The PDK used here is IHP SG13G2 with a modified .lib file: the timing, capacitance and power values were changed, while the .lef, .gds and wire RC files are unchanged. All results below are for the modified .lib, and differ from what the original PDK gives.

## src/rtl/uart_pkg.sv

```systemverilog
// Shared UART types and constants for the RX sequencer and the TX path.
package uart_pkg;

    localparam int UART_OVERSAMPLE = 16;
    localparam int UART_DATA_BITS  = 8;

    typedef enum logic [2:0] {
        IDLE,
        START,
        DATA,
        STOP,
        BREAK
    } rx_state_t;

endpackage

```

## src/rtl/uart_rx_sequencer_if.sv

```systemverilog
// Consumer-side handshake bundle of the UART receiver: byte, valid/ack, status flags.
interface uart_rx_sequencer_if;

    logic [7:0] DOUT;
    logic       VALID;
    logic       ACK;
    logic       FERR;
    logic       OVR;
    logic       BUSY;

    modport master (output DOUT, VALID, FERR, OVR, BUSY, input ACK);
    modport slave  (input DOUT, VALID, FERR, OVR, BUSY, output ACK);

endinterface

```

## src/rtl/uart_baud_tick.sv

```systemverilog
// Reloadable down-counter producing one oversampling tick every D+1 clocks.
module uart_baud_tick #(
    parameter int DIV_W = 8
) (
    input  logic             CLK,
    input  logic             RST_N,
    input  logic             CE,
    input  logic [DIV_W-1:0] D,
    output logic             TICK
);

    logic [DIV_W-1:0] cnt;
    logic             primed;

    // Reset cannot load a port value, so the first enabled cycle does the load of D.
    always_ff @(posedge CLK or negedge RST_N) begin
        if (!RST_N) begin
            cnt    <= '0;
            primed <= 1'b0;
        end else if (!CE || !primed) begin
            cnt    <= D;
            primed <= 1'b1;
        end else if (cnt == '0) begin
            cnt <= D;
        end else begin
            cnt <= cnt - DIV_W'(1);
        end
    end

    assign TICK = CE && primed && (cnt == '0);

endmodule

```

## src/rtl/uart_rx_sequencer.sv

```systemverilog
// UART 8N1 receive sequencer: RXD synchronizer, baud tick, framing FSM and valid/ack output.
module uart_rx_sequencer
    import uart_pkg::*;
#(
    parameter int OVERSAMPLE = UART_OVERSAMPLE,
    parameter int DIV_W      = 8
) (
    input  logic                 CLK,
    input  logic                 RST_N,
    input  logic                 CE,
    input  logic [DIV_W-1:0]     D,
    input  logic                 RXD,
    uart_rx_sequencer_if.master  rx
);

    localparam int OS_W = $clog2(OVERSAMPLE);
    localparam logic [OS_W-1:0] OS_MID  = OS_W'(OVERSAMPLE / 2 - 1);
    localparam logic [OS_W-1:0] OS_LAST = OS_W'(OVERSAMPLE - 1);
    localparam logic [2:0]      BIT_LAST = 3'(UART_DATA_BITS - 1);

    logic                      rx_meta;
    logic                      rx_s;
    logic                      tick;
    rx_state_t                 state;
    logic [OS_W-1:0]           os_cnt;
    logic [2:0]                bit_cnt;
    logic [UART_DATA_BITS-1:0] shreg;
    logic [7:0]                dout;
    logic                      valid;
    logic                      ferr;
    logic                      ovr;
    logic                      busy;

    always_ff @(posedge CLK or negedge RST_N) begin
        if (!RST_N) begin
            rx_meta <= 1'b1;
            rx_s    <= 1'b1;
        end else begin
            rx_meta <= RXD;
            rx_s    <= rx_meta;
        end
    end

    uart_baud_tick #(.DIV_W(DIV_W)) baud (
        .CLK   (CLK),
        .RST_N (RST_N),
        .CE    (CE),
        .D     (D),
        .TICK  (tick)
    );

    // Framing FSM; the handshake update comes first so a completing byte overrides an ACK.
    always_ff @(posedge CLK or negedge RST_N) begin
        if (!RST_N) begin
            state   <= IDLE;
            os_cnt  <= '0;
            bit_cnt <= '0;
            shreg   <= '0;
            dout    <= '0;
            valid   <= 1'b0;
            ferr    <= 1'b0;
            ovr     <= 1'b0;
            busy    <= 1'b0;
        end else begin
            ferr <= 1'b0;
            if (rx.ACK && valid) begin
                valid <= 1'b0;
                ovr   <= 1'b0;
            end
            if (!CE) begin
                state <= IDLE;
                busy  <= 1'b0;
            end else if (tick) begin
                case (state)
                    IDLE: begin
                        if (!rx_s) begin
                            state  <= START;
                            os_cnt <= '0;
                            busy   <= 1'b1;
                        end
                    end
                    START: begin
                        if (os_cnt == OS_MID) begin
                            if (!rx_s) begin
                                state   <= DATA;
                                os_cnt  <= '0;
                                bit_cnt <= '0;
                            end else begin
                                state <= IDLE;
                                busy  <= 1'b0;
                            end
                        end else begin
                            os_cnt <= os_cnt + OS_W'(1);
                        end
                    end
                    DATA: begin
                        os_cnt <= os_cnt + OS_W'(1);
                        if (os_cnt == OS_LAST) begin
                            shreg <= {rx_s, shreg[UART_DATA_BITS-1:1]};
                            if (bit_cnt == BIT_LAST) begin
                                state <= STOP;
                            end else begin
                                bit_cnt <= bit_cnt + 3'd1;
                            end
                        end
                    end
                    STOP: begin
                        os_cnt <= os_cnt + OS_W'(1);
                        if (os_cnt == OS_LAST) begin
                            if (rx_s) begin
                                dout  <= shreg;
                                valid <= 1'b1;
                                if (valid && !rx.ACK) begin
                                    ovr <= 1'b1;
                                end
                                state <= IDLE;
                                busy  <= 1'b0;
                            end else begin
                                ferr  <= 1'b1;
                                state <= BREAK;
                            end
                        end
                    end
                    BREAK: begin
                        if (rx_s) begin
                            state <= IDLE;
                            busy  <= 1'b0;
                        end
                    end
                    default: begin
                        state <= IDLE;
                        busy  <= 1'b0;
                    end
                endcase
            end
        end
    end

    assign rx.DOUT  = dout;
    assign rx.VALID = valid;
    assign rx.FERR  = ferr;
    assign rx.OVR   = ovr;
    assign rx.BUSY  = busy;

endmodule

```

## src/flat_wrapper.sv

```systemverilog
// flat-port wrapper written by rule: the top's interface ports become plain ports
module uart_rx_sequencer_flat import uart_pkg::*;
#(
    parameter int OVERSAMPLE = UART_OVERSAMPLE,
    parameter int DIV_W      = 8
)
  (CLK, RST_N, CE, D, RXD, rx_DOUT, rx_VALID, rx_FERR, rx_OVR, rx_BUSY, rx_ACK);
  uart_rx_sequencer_if rx_i ();
  input  logic CLK;
  input  logic RST_N;
  input  logic CE;
  input  logic [DIV_W-1:0] D;
  input  logic RXD;
  output wire logic [$bits(rx_i.DOUT)-1:0] rx_DOUT;
  output wire logic [$bits(rx_i.VALID)-1:0] rx_VALID;
  output wire logic [$bits(rx_i.FERR)-1:0] rx_FERR;
  output wire logic [$bits(rx_i.OVR)-1:0] rx_OVR;
  output wire logic [$bits(rx_i.BUSY)-1:0] rx_BUSY;
  input wire logic [$bits(rx_i.ACK)-1:0] rx_ACK;
  assign rx_DOUT = rx_i.DOUT;
  assign rx_VALID = rx_i.VALID;
  assign rx_FERR = rx_i.FERR;
  assign rx_OVR = rx_i.OVR;
  assign rx_BUSY = rx_i.BUSY;
  assign rx_i.ACK = rx_ACK;
  uart_rx_sequencer #(.OVERSAMPLE(OVERSAMPLE), .DIV_W(DIV_W)) u_core (.CLK(CLK), .RST_N(RST_N), .CE(CE), .D(D), .RXD(RXD), .rx(rx_i));
endmodule
```

## config.mk

```make
export PLATFORM = ihp-sg13g2
export DESIGN_NAME = uart_rx_sequencer_flat
export DESIGN_NICKNAME = d
export VERILOG_FILES = /design/src/rtl/uart_pkg.sv /design/src/rtl/uart_rx_sequencer_if.sv /design/src/rtl/uart_baud_tick.sv /design/src/rtl/uart_rx_sequencer.sv /design/src/flat_wrapper.sv
export SDC_FILE = /design/constraint.sdc
export NUM_CORES = 1
export LEC_CHECK = 0
export ABC_AREA = 1
export CAP_MARGIN = 20
export CORE_UTILIZATION = 45
export DETAILED_ROUTE_END_ITERATION = 10
export DONT_BUFFER_PORTS = 1
export LIB_FILES = /design/modified/sg13g2_stdcell_typ_1p20V_25C.lib
export REMOVE_ABC_BUFFERS = 1
export SYNTH_ARGS = -nofsm -noshare
export SYNTH_HDL_FRONTEND = slang
export SYNTH_SLANG_ARGS = --single-unit
```

## constraint.sdc

```tcl
create_clock -name CLK -period 1.5 [get_ports CLK]
set_clock_uncertainty 0.2 [all_clocks]
set_input_delay 0.225 -clock CLK [delete_from_list [all_inputs] [get_ports CLK]]
set_output_delay 0.225 -clock CLK [all_outputs]
set_load 0.05 [all_outputs]
```

## ihp-sg13g2_excerpts/config.mk

```make
# Excerpt of ihp-sg13g2/config.mk
# A value set with ?= is a default, which the design's own settings replace.
export DONT_USE_CELLS += \
sg13g2_lgcp_1 \
sg13g2_sighold \
sg13g2_slgcp_1 \
sg13g2_dfrbp_2
export CORE_MARGIN ?= 17.5
export PLACE_DENSITY ?= 0.65
export MIN_ROUTING_LAYER    ?= Metal2
export MAX_ROUTING_LAYER    ?= Metal5
```

## ihp-sg13g2_excerpts/tech.lef

```lef
# Excerpt of ihp-sg13g2/lef/sg13g2_tech.lef
LAYER Metal2
  TYPE ROUTING ;
  DIRECTION VERTICAL ;
  PITCH 0.48 ;
  WIDTH 0.20 ;
END Metal2
LAYER Metal3
  TYPE ROUTING ;
  DIRECTION HORIZONTAL ;
  PITCH 0.42 ;
  WIDTH 0.20 ;
END Metal3
LAYER Metal4
  TYPE ROUTING ;
  DIRECTION VERTICAL ;
  PITCH 0.48 ;
  WIDTH 0.20 ;
END Metal4
LAYER Metal5
  TYPE ROUTING ;
  DIRECTION HORIZONTAL ;
  PITCH 0.42 ;
  WIDTH 0.20 ;
END Metal5
# Excerpt of ihp-sg13g2/lef/sg13g2_stdcell.lef
SITE CoreSite
  CLASS CORE ;
  SIZE 0.48 BY 3.78 ;
END CoreSite
```

## ihp-sg13g2_excerpts/setRC.tcl

```tcl
# Excerpt of ihp-sg13g2/setRC.tcl
# kohm/um and pF/um, for estimates until the routed wires are extracted.
set_layer_rc -layer Metal2 -resistance 2.53519E-03 -capacitance 1.69121E-04
set_layer_rc -layer Metal3 -resistance 1.54329E-03 -capacitance 1.82832E-04
set_layer_rc -layer Metal4 -resistance 6.31424E-04 -capacitance 1.66454E-04
set_layer_rc -layer Metal5 -resistance 6.84051E-04 -capacitance 8.57431E-05
set_wire_rc -signal -resistance 2.07259E-03 -capacitance 1.73072E-04
set_wire_rc -clock -resistance 2.48603E-03 -capacitance 1.44812E-04
```

## ihp-sg13g2_excerpts/modified/cells.lib

```liberty
/* modified .lib: these are not the original PDK's values */
/* Excerpt of the modified library that the flow read. Cells: for some kinds of gate, the type with
   the most instances after synthesis. Some cells of the worst setup path after layout are included.
   Delay tables are given for some arcs of that path, cut to the rows and columns near its slews and
   loads. Of an arc's conditions, only those that set its delay on the path are kept. Further tables
   are examples, with their first few index points only. Other cells, attributes and tables are
   omitted. */
/* /design/modified/sg13g2_stdcell_typ_1p20V_25C.lib (modified) */
library (sg13g2_stdcell_typ_1p20V_25C) {
  delay_model : table_lookup;
  capacitive_load_unit (1,pf);
  leakage_power_unit : "1pW";
  time_unit : "1ns";
  voltage_unit : "1V";
  nom_voltage : 1.2;
  power_lut_template (POWER_7x7ds1) {
    variable_1 : input_transition_time;
    variable_2 : total_output_net_capacitance;
  }
  lu_table_template (TIMING_DELAY_7x7ds1) {
    variable_1 : input_net_transition;
    variable_2 : total_output_net_capacitance;
  }
  power_lut_template (passive_POWER_7x1ds1) {
    variable_1 : input_transition_time;
  }
  cell (sg13g2_a21oi_1) {
    area : 9.072;
    cell_leakage_power : 67.5414;
    pin (Y) {
      direction : "output";
      function : "!((A1*A2)+B1)";
    }
    pin (A1) {
      direction : "input";
      capacitance : 0.00385782;
    }
    pin (A2) {
      direction : "input";
      capacitance : 0.00390335;
    }
    pin (B1) {
      direction : "input";
      capacitance : 0.00368421;
    }
  }
  cell (sg13g2_a22oi_1) {
    area : 10.8486;
    pin (Y) {
      direction : "output";
      function : "!((A1*A2)+(B1*B2))";
      timing () {
        related_pin : "B2";
        timing_sense : negative_unate;
        timing_type : combinational;
        when : "(A1 * !A2)";
        cell_rise (TIMING_DELAY_7x7ds1) {
          index_1 ("0.0186, 0.0966, 0.174");
          index_2 ("0.001, 0.0234");
          values ( \
            "0.0527869, 0.195795", \
            "0.0828558, 0.233985", \
            "0.101952, 0.270399" \
          );
        }
      }
    }
    pin (A1) {
      direction : "input";
      capacitance : 0.00397262;
    }
    pin (A2) {
      direction : "input";
      capacitance : 0.00396248;
    }
    pin (B1) {
      direction : "input";
      capacitance : 0.00388847;
    }
    pin (B2) {
      direction : "input";
      capacitance : 0.0038597;
    }
  }
  cell (sg13g2_and2_1) {
    area : 9.072;
    cell_leakage_power : 72.9333;
    pin (X) {
      direction : "output";
      function : "(A*B)";
      timing () {
        related_pin : "A";
        timing_sense : positive_unate;
        timing_type : combinational;
        cell_rise (TIMING_DELAY_7x7ds1) {
          index_1 ("0.0186, 0.0966");
          index_2 ("0.001, 0.0234");
          values ( \
            "0.0490601, 0.0999607", \
            "0.0728805, 0.124501" \
          );
        }
      }
    }
    pin (A) {
      direction : "input";
      capacitance : 0.00244086;
    }
    pin (B) {
      direction : "input";
      capacitance : 0.00243468;
    }
  }
  cell (sg13g2_buf_2) {
    area : 9.072;
    pin (X) {
      direction : "output";
      function : "A";
      timing () {
        related_pin : "A";
        timing_sense : positive_unate;
        timing_type : combinational;
        cell_rise (TIMING_DELAY_7x7ds1) {
          index_1 ("0.0186, 0.0966");
          index_2 ("0.001, 0.0468");
          values ( \
            "0.0448546, 0.100962", \
            "0.0748067, 0.131778" \
          );
        }
      }
    }
    pin (A) {
      direction : "input";
      capacitance : 0.00288119;
    }
  }
  cell (sg13g2_buf_4) {
    area : 14.5152;
    cell_leakage_power : 239.521;
    pin (X) {
      direction : "output";
      function : "A";
    }
    pin (A) {
      direction : "input";
      capacitance : 0.00407237;
    }
  }
  cell (sg13g2_dfrbpq_1) {
    area : 48.9888;
    cell_leakage_power : 398.202;
    pin (Q) {
      direction : "output";
      function : "IQ";
      timing () {
        related_pin : "CLK";
        timing_sense : non_unate;
        timing_type : rising_edge;
        cell_rise (TIMING_DELAY_7x7ds1) {
          index_1 ("0.0186, 0.0966, 0.174");
          index_2 ("0.001, 0.0234");
          values ( \
            "0.131302, 0.186107", \
            "0.162862, 0.21815", \
            "0.184424, 0.23961" \
          );
        }
      }
    }
    pin (CLK) {
      direction : "input";
      capacitance : 0.00362828;
      internal_power () {
        rise_power (passive_POWER_7x1ds1) {
          index_1 ("0.0186, 0.0966, 0.174");
          values ( \
            "0.0113782, 0.0109803, 0.0110075" \
          );
        }
      }
    }
    pin (D) {
      direction : "input";
      capacitance : 0.0018597;
    }
    pin (RESET_B) {
      direction : "input";
      capacitance : 0.00666352;
    }
    ff (IQ,IQN) {
      clear : "RESET_B'";
      clocked_on : "CLK";
      next_state : "D";
    }
  }
  cell (sg13g2_inv_1) {
    area : 5.4432;
    cell_leakage_power : 61.7431;
    pin (Y) {
      direction : "output";
      function : "!(A)";
      timing () {
        related_pin : "A";
        timing_sense : negative_unate;
        timing_type : combinational;
        cell_fall (TIMING_DELAY_7x7ds1) {
          index_1 ("0.0186, 0.0966, 0.174");
          index_2 ("0.001, 0.0234, 0.039");
          values ( \
            "0.0240594, 0.0872993, 0.128996", \
            "0.0480179, 0.142598, 0.188133", \
            "0.0609922, 0.183793, 0.237368" \
          );
        }
      }
    }
    pin (A) {
      direction : "input";
      capacitance : 0.00263805;
    }
  }
  cell (sg13g2_mux2_1) {
    area : 18.144;
    cell_leakage_power : 135.486;
    pin (X) {
      direction : "output";
      function : "(!S*A0)+(S*A1)";
      timing () {
        related_pin : "A0";
        timing_sense : positive_unate;
        timing_type : combinational;
        cell_rise (TIMING_DELAY_7x7ds1) {
          index_1 ("0.0186, 0.0966");
          index_2 ("0.001, 0.0234");
          values ( \
            "0.0629876, 0.119291", \
            "0.0913016, 0.14787" \
          );
        }
      }
      internal_power () {
        related_pin : "S";
        rise_power (POWER_7x7ds1) {
          index_1 ("0.0186, 0.0966");
          index_2 ("0.001, 0.0234");
          values ( \
            "0.00971214, 0.0101194", \
            "0.00961441, 0.010001" \
          );
        }
      }
    }
    pin (A0) {
      direction : "input";
      capacitance : 0.00258591;
    }
    pin (A1) {
      direction : "input";
      capacitance : 0.00268269;
    }
    pin (S) {
      direction : "input";
      capacitance : 0.00469679;
    }
  }
  cell (sg13g2_nand2_1) {
    area : 7.2576;
    cell_leakage_power : 55.247;
    pin (Y) {
      direction : "output";
      function : "!(A*B)";
      timing () {
        related_pin : "A";
        timing_sense : negative_unate;
        timing_type : combinational;
        cell_rise (TIMING_DELAY_7x7ds1) {
          index_1 ("0.0186, 0.0966, 0.174");
          index_2 ("0.001, 0.0234, 0.039");
          values ( \
            "0.0211277, 0.0807801, 0.120989", \
            "0.0406462, 0.120447, 0.162091", \
            "0.0503867, 0.151876, 0.198494" \
          );
        }
      }
      internal_power () {
        related_pin : "B";
        rise_power (POWER_7x7ds1) {
          index_1 ("0.0186, 0.0966, 0.174");
          index_2 ("0.001, 0.0234");
          values ( \
            "0.00164961, 0.00177438", \
            "0.0015206, 0.00165926", \
            "0.00161898, 0.00160711" \
          );
        }
      }
    }
    pin (A) {
      direction : "input";
      capacitance : 0.00334768;
    }
    pin (B) {
      direction : "input";
      capacitance : 0.00345462;
    }
  }
  cell (sg13g2_nor2_1) {
    area : 7.2576;
    cell_leakage_power : 91.2159;
    pin (Y) {
      direction : "output";
      function : "!(A+B)";
    }
    pin (A) {
      direction : "input";
      capacitance : 0.00377044;
    }
    pin (B) {
      direction : "input";
      capacitance : 0.00361963;
    }
  }
  cell (sg13g2_nor2_2) {
    area : 10.8864;
    pin (Y) {
      direction : "output";
      function : "!(A+B)";
      timing () {
        related_pin : "B";
        timing_sense : negative_unate;
        timing_type : combinational;
        cell_rise (TIMING_DELAY_7x7ds1) {
          index_1 ("0.0186, 0.0966, 0.174");
          index_2 ("0.001, 0.0234");
          values ( \
            "0.0332352, 0.106269", \
            "0.0551958, 0.142569", \
            "0.0664962, 0.172926" \
          );
        }
      }
    }
    pin (A) {
      direction : "input";
      capacitance : 0.00719612;
    }
    pin (B) {
      direction : "input";
      capacitance : 0.00694936;
    }
  }
  cell (sg13g2_o21ai_1) {
    area : 9.072;
    cell_leakage_power : 143.103;
    pin (Y) {
      direction : "output";
      function : "!((A1+A2)*B1)";
      timing () {
        related_pin : "A1";
        timing_sense : negative_unate;
        timing_type : combinational;
        cell_rise (TIMING_DELAY_7x7ds1) {
          index_1 ("0.0186, 0.0966");
          index_2 ("0.001, 0.0234, 0.039");
          values ( \
            "0.0895676, 0.29966, 0.443519", \
            "0.127767, 0.343083, 0.48732" \
          );
        }
      }
    }
    pin (A1) {
      direction : "input";
      capacitance : 0.00364127;
    }
    pin (A2) {
      direction : "input";
      capacitance : 0.00360785;
    }
    pin (B1) {
      direction : "input";
      capacitance : 0.0034664;
    }
  }
  cell (sg13g2_tiehi) {
    area : 7.2576;
    cell_leakage_power : 31.3557;
    pin (L_HI) {
      direction : "output";
      function : "1";
    }
  }
  cell (sg13g2_xnor2_1) {
    area : 14.5152;
    cell_leakage_power : 194.767;
    pin (Y) {
      direction : "output";
      function : "!(A^B)";
      timing () {
        related_pin : "A";
        timing_sense : non_unate;
        timing_type : combinational;
        cell_rise (TIMING_DELAY_7x7ds1) {
          index_1 ("0.0186, 0.0966");
          index_2 ("0.001, 0.0234");
          values ( \
            "0.0462367, 0.158453", \
            "0.0696471, 0.185796" \
          );
        }
      }
    }
    pin (A) {
      direction : "input";
      capacitance : 0.00562179;
    }
    pin (B) {
      direction : "input";
      capacitance : 0.00508831;
    }
  }
}
```

# results with the modified .lib
Use of the excerpt's cells after synthesis
{ "synth_cells_by_type": {"columns": ["cell", "count", "total_area_um2"], "rows": [
  ["dfrbpq_1", 41, 2008.5],
  ["inv_1", 40, 217.7],
  ["nand2_1", 33, 239.5],
  ["nor2_1", 24, 174.2],
  ["o21ai_1", 14, 127.0],
  ["mux2_1", 13, 235.9],
  ["a21oi_1", 7, 63.5],
  ["a22oi_1", 6, 65.1],
  ["nor2_2", 5, 54.4],
  ["and2_1", 4, 36.3],
  ["buf_4", 2, 29.0],
  ["xnor2_1", 2, 29.0],
  ["tiehi", 1, 7.3],
  ["other types (9)", 30, 308.4],
  ["total", 222, 3595.9]
]} }

Cell delays on the worst setup path of the routed design
Extracted parasitics: loads include the wires, and delays are computed at the effective capacitance, not at the whole load.
{ "layout_path_start": {"kind": "reg-to-reg", "launch_clk_at_ns": 0.1797} }
{ "layout_path_arcs": {"columns": ["cell", "pins", "edges", "wire_delay_in_ns", "input_transition_ns", "fanout", "load_cap_pF", "arc_delay_ns"], "rows": [
  ["dfrbpq_1", "CLK -> Q", "rise -> rise", 0.0000, 0.0371, 3, 0.0150, 0.1730],
  ["inv_1", "A -> Y", "rise -> fall", 0.0002, 0.0582, 2, 0.0119, 0.0745],
  ["nor2_2", "B -> Y", "fall -> rise", 0.0001, 0.0593, 3, 0.0178, 0.1049],
  ["nand2_2", "A -> Y", "rise -> fall", 0.0002, 0.0997, 3, 0.0168, 0.0848],
  ["nor2_2", "B -> Y", "fall -> rise", 0.0002, 0.0666, 4, 0.0221, 0.1238],
  ["inv_1", "A -> Y", "rise -> fall", 0.0002, 0.1192, 2, 0.0096, 0.0913],
  ["a22oi_1", "B2 -> Y", "fall -> rise", 0.0001, 0.0645, 1, 0.0053, 0.0986],
  ["buf_2", "A -> X", "rise -> rise", 0.0001, 0.0907, 6, 0.0304, 0.1088],
  ["nand3_1", "B -> Y", "rise -> fall", 0.0005, 0.0580, 2, 0.0082, 0.1037],
  ["buf_1", "A -> X", "fall -> fall", 0.0001, 0.0910, 2, 0.0083, 0.0811],
  ["nand2_1", "A -> Y", "fall -> rise", 0.0000, 0.0290, 1, 0.0044, 0.0331],
  ["nand2_1", "A -> Y", "rise -> fall", 0.0000, 0.0456, 1, 0.0023, 0.0408]
]} }
{ "layout_capture": {"t_arrival_ns": 1.2998, "t_required_ns": 1.3874, "slack_ns": 0.0877} }

# results with the modified .lib
==> flow_metrics.py <==
metrics = {
    "worst_setup_path": {
        "critPathLaunchType": "flip-flop",
        "critical_path.reg2reg.startpoint": "u_core.os_cnt[0]",
        "worstPathArrival_ps": 1300,
        "cp_max_fo": 6,
        "worst_path_largest_cell_delay_ps": 170,
        "critical_path_capture_point_type": "flip-flop",
        "worst-r2r-cell-count": 11,
        "timing.reg2reg.setup_slack_ps": 90,
        "critical_path_buf_inv_count": 4,
        "crit_family": "simple AND/OR/NAND/NOR gates",
        "critical_path.cell_chain": "inv_1 > nor2_2 > nand2_2 > nor2_2 > inv_1 > a22oi_1 > buf_2 > nand3_1 > buf_1 > nand2_1 > nand2_1",
        "cp_slowest_cell": "dfrbpq_1",
        "r2r-end": "u_core.state[2]",
        "worst-setup-path-type": "flip-flop to flip-flop",
        "critical_path_required_ps": 1390,
    },
    "route": {
        "total_via_count_after_detailed_routing": 1534,
        "drc": 0,
        "routed_wire_length_per_instance_um": 19.6,
        "routed_wl_um": 5420,
        "metal4_wirelength_um": 95,
        "postRouteAntennaNets": 0,
        "routed_via_density": 5.54,
        "wl_metal2_um": 3060,
        "dr.pass1.iters": 4,
        "route.metal3.wl_um": 2260,
        "drtIter0Drc": 58,
    },
    "power_and_ir_drop": {
        "power_report.internal_total_w": 0.00210,
        "netSwitchingFraction_pct": 20.2,
        "max-vdd-ir-drop_mv": 2.92,
        "power_density_nw_per_um2": 612,
        "power_leakage_nw": 141,
        "net-switching-power_w": 0.000532,
        "share_clk_of_total_power_pct": 27.3,
        "p_seq_share_pct": 61.7,
        "pwr-share-comb_pct": 10.9,
    },
    "global_routing": {
        "antenna_found_initial": 0,
        "globalRoute.totalOverflow": 0,
        "pin_count_of_the_biggest_net_entering_global_routing": 42,
        "grt.total_usage_pct": 5.03,
        "grt_pass1_vias": 1611,
        "first_pass_grt_wire_length_um": 8740,
    },
    "floorplan": {
        "die-area_um2": 15500,
        "floorplan.io_pins": 25,
        "floorplan.rows": 23,
        "std_cell_core_area_um2": 7720,
        "n_tap_cell": 0,
        "floorplan.die.width_um": 124,
        "start_util_pct": 46.6,
        "dieHeight_um": 124,
    },
    "min_path": {
        "worstHoldStart": "CE",
        "hold_path_class": "input pin to flip-flop",
        "worst_hold_end": "u_core.state[1]",
        "hold_path_depth": 3,
    },
    "cells_and_area": {
        "nets_final": 285,
        "layout-area-overhead-vs-synth_pct": 19.5,
        "non_filler_instance_count_after_layout": 277,
        "fraction_of_layout_instances_using_a_drive_strength_above_1_pct": 14.8,
        "fillers": 431,
        "antenna_cells_inserted": 0,
    },
    "synth": {
        "yosys_warnings": 1,
        "yosysUniqueCellTypes": 22,
        "yosys-top-cells-count": "dfrbpq_1, inv_1, nand2_1",
        "yosys.area.top_type_share_pct": 55.9,
        "synthFlopType": "dfrbpq_1",
        "avgSynthCellArea_um2": 16.2,
        "post-synth-top-count-cell": "dfrbpq_1",
        "synth.top_cells.by_area": "dfrbpq_1, nand2_1, mux2_1",
        "post_synth_instance_area_um2": 3600,
        "syn_inst": 222,
        "synth_area_leader_cell": "dfrbpq_1",
        "synth_sequential_area_ratio_pct": 55.9,
        "ys_ff_latch": 41,
    },
    "job": {
        "max_cap_viol_count": 0,
    },
    "clock_tree": {
        "cts_buffers": 9,
        "cts.clk_slew.worst_paths_ps": 40,
        "cts_max_path_buffers": 2,
        "clk_root_buffer_cell": "buf_4",
        "tritoncts_clock_tree": "built",
        "clock_latency_ps": 180,
        "htreeDepth": 3,
        "clock_sink_count": 41,
    },
    "timing": {
        "achievable-frequency_ghz": 0.708,
        "report.final.slew_viol_count": 0,
        "finalWorstPathRequiredPeriod_ps": 1410,
        "min_period_over_period_pct": 94.2,
        "rsz0062_at_grt": "yes",
        "setup_viol_count_final": 0,
        "slew_headroom_pct": 90.8,
        "number_of_max_fanout_violations_in_the_final_report": 1,
        "timing_worst_slew_pin_value_ps": 231,
        "final_hold_viol_count": 0,
        "worst_hold_slack_ps": 40.2,
    },
    "placement": {
        "dp_cells": 237,
        "buffer_ports.inserted": 0,
        "dp_hpwl_um": 3740,
        "gp_routability_congestion": 0.456,
    },
    "status": {
        "violations": "fanout limit",
        "result_of_the_run": "finished with violations",
    },
}
-- how the worst max path moves through the flow --
stage / cells past startpoint / startpoint / slack, ps / endpoint
final: 11 / u_core.os_cnt[0] / 90 / u_core.state[2]
after global placement: 8 / u_core.baud.cnt[0] / 60 / u_core.os_cnt[1]
after detailed placement: 8 / u_core.baud.cnt[1] / 20 / u_core.os_cnt[2]
after floorplan: 7 / u_core.baud.cnt[0] / -40 / u_core.rx.DOUT[0]
after global routing: 12 / u_core.baud.cnt[0] / -60 / u_core.state[1]
after CTS: 8 / u_core.baud.cnt[1] / 20 / u_core.os_cnt[2]
-- state kept, by name (all words and copies together) (netlist names) --
signal,flops
u_core.rx_meta,1
u_core.rx.VALID,1
u_core.os_cnt,4
u_core.rx.OVR,1
u_core.bit_cnt,3
u_core.state,3
u_core.rx_s,1
u_core.shreg,8
u_core.rx.FERR,1
u_core.rx.BUSY,1
u_core.baud.cnt,8
u_core.baud.primed,1
u_core.rx.DOUT,8
-- metal layers --
metal	global-route usage [%]	part of all wire (%)
Metal5	0	0
Metal4	0	1.8
Metal3	7.94	42
Metal2	12.8	56
-- logic make-up (layout without fill, tap and decap cells) --
kind of cell,count (synthesis),after routing,synth area share [%]
compound gates,28,28,7.46
xor+xnor,3,3,1.21
buf+inv,42,97,6.86
flops,41,41,55.9
mux,13,13,6.56
other cells,1,1,0.202
simple gates,94,94,21.8
-- cell type report --
cell class                      count  area [um^2]  share of cell area [%]
Clock buffer                       16          232                    5.40
Inverter                           40          218                    5.07
Multi-Input combinational cell    138         1360                    31.7
Sequential cell                    41         2010                    46.8
Tie cell                            1         7.26                   0.169
Timing Repair Buffer               41          468                    10.9
-- stage by stage --
stage | total power, W | area [um^2] | setup slack (ps) | utilization (%) | setup TNS (ps)
6_report | 0.00263 | 4300 | 87.7 | 55.7 | 0
3_3_place_gp | 0.00186 | 3690 | 56.7 | 47.8 | 0
3_5_place_dp | 0.00186 | 3690 | 15.7 | 47.8 | 0
5_1_grt | 0.00273 | 4300 | -60.0 | 55.7 | -416
4_1_cts | 0.00260 | 4120 | 19.6 | 53.3 | 0
2_1_floorplan | 0.00180 | 3570 | -41.8 | - | -346
-- worst reg2reg max path, stage delays in order, from the launching register on --
cell	delay (ps)
dfrbpq_1	170
inv_1	70
nor2_2	110
nand2_2	80
nor2_2	120
inv_1	90
a22oi_1	100
buf_2	110
nand3_1	100
buf_1	80
nand2_1	30
nand2_1	40
-- power groups by stage --
stage / sequential, W / clock [W] / combinational [W]
5_1_grt: 0.00163 / 0.000777 / 0.000321
3_3_place_gp: 0.00164 / 0 / 0.000219
6_report: 0.00162 / 0.000719 / 0.000287
2_1_floorplan: 0.00163 / 0 / 0.000167
3_5_place_dp: 0.00164 / 0 / 0.000217
4_1_cts: 0.00162 / 0.000736 / 0.000241
-- what timing repair did --
| action | CTS | global route |
|---|---|---|
| gates resized for setup | 0 | 13 |
| hold endpoints to repair | 54 | 41 |
| endpoints found under the setup margin | 0 | 27 |
| hold buffers | 12 | 2 |
| setup buffers | 0 | 10 |
-- cell usage in the layout (no fill, tap or decap) --
cell,synthesis,layout
nor2b_2,2,2
a21oi_1,7,7
a21o_1,1,1
xor2_1,1,1
buf_4,2,16
nand4_1,7,7
tiehi,1,1
dfrbpq_2,0,1
a22oi_1,6,6
buf_2,0,8
xnor2_1,2,2
and3_1,1,1
nor2_1,24,23
inv_1,40,40
and2_1,4,4
nor3_1,5,3
dfrbpq_1,41,40
nand2_1,33,30
nand2_2,2,5
buf_16,0,1
mux2_1,13,13
nor2_2,5,6
nand2b_1,2,2
nor3_2,0,2
nand3_1,9,9
o21ai_1,14,14
buf_1,0,19
dlygate4sd3_1,0,13
No activity file was read; power rests on OpenSTA's default activity.
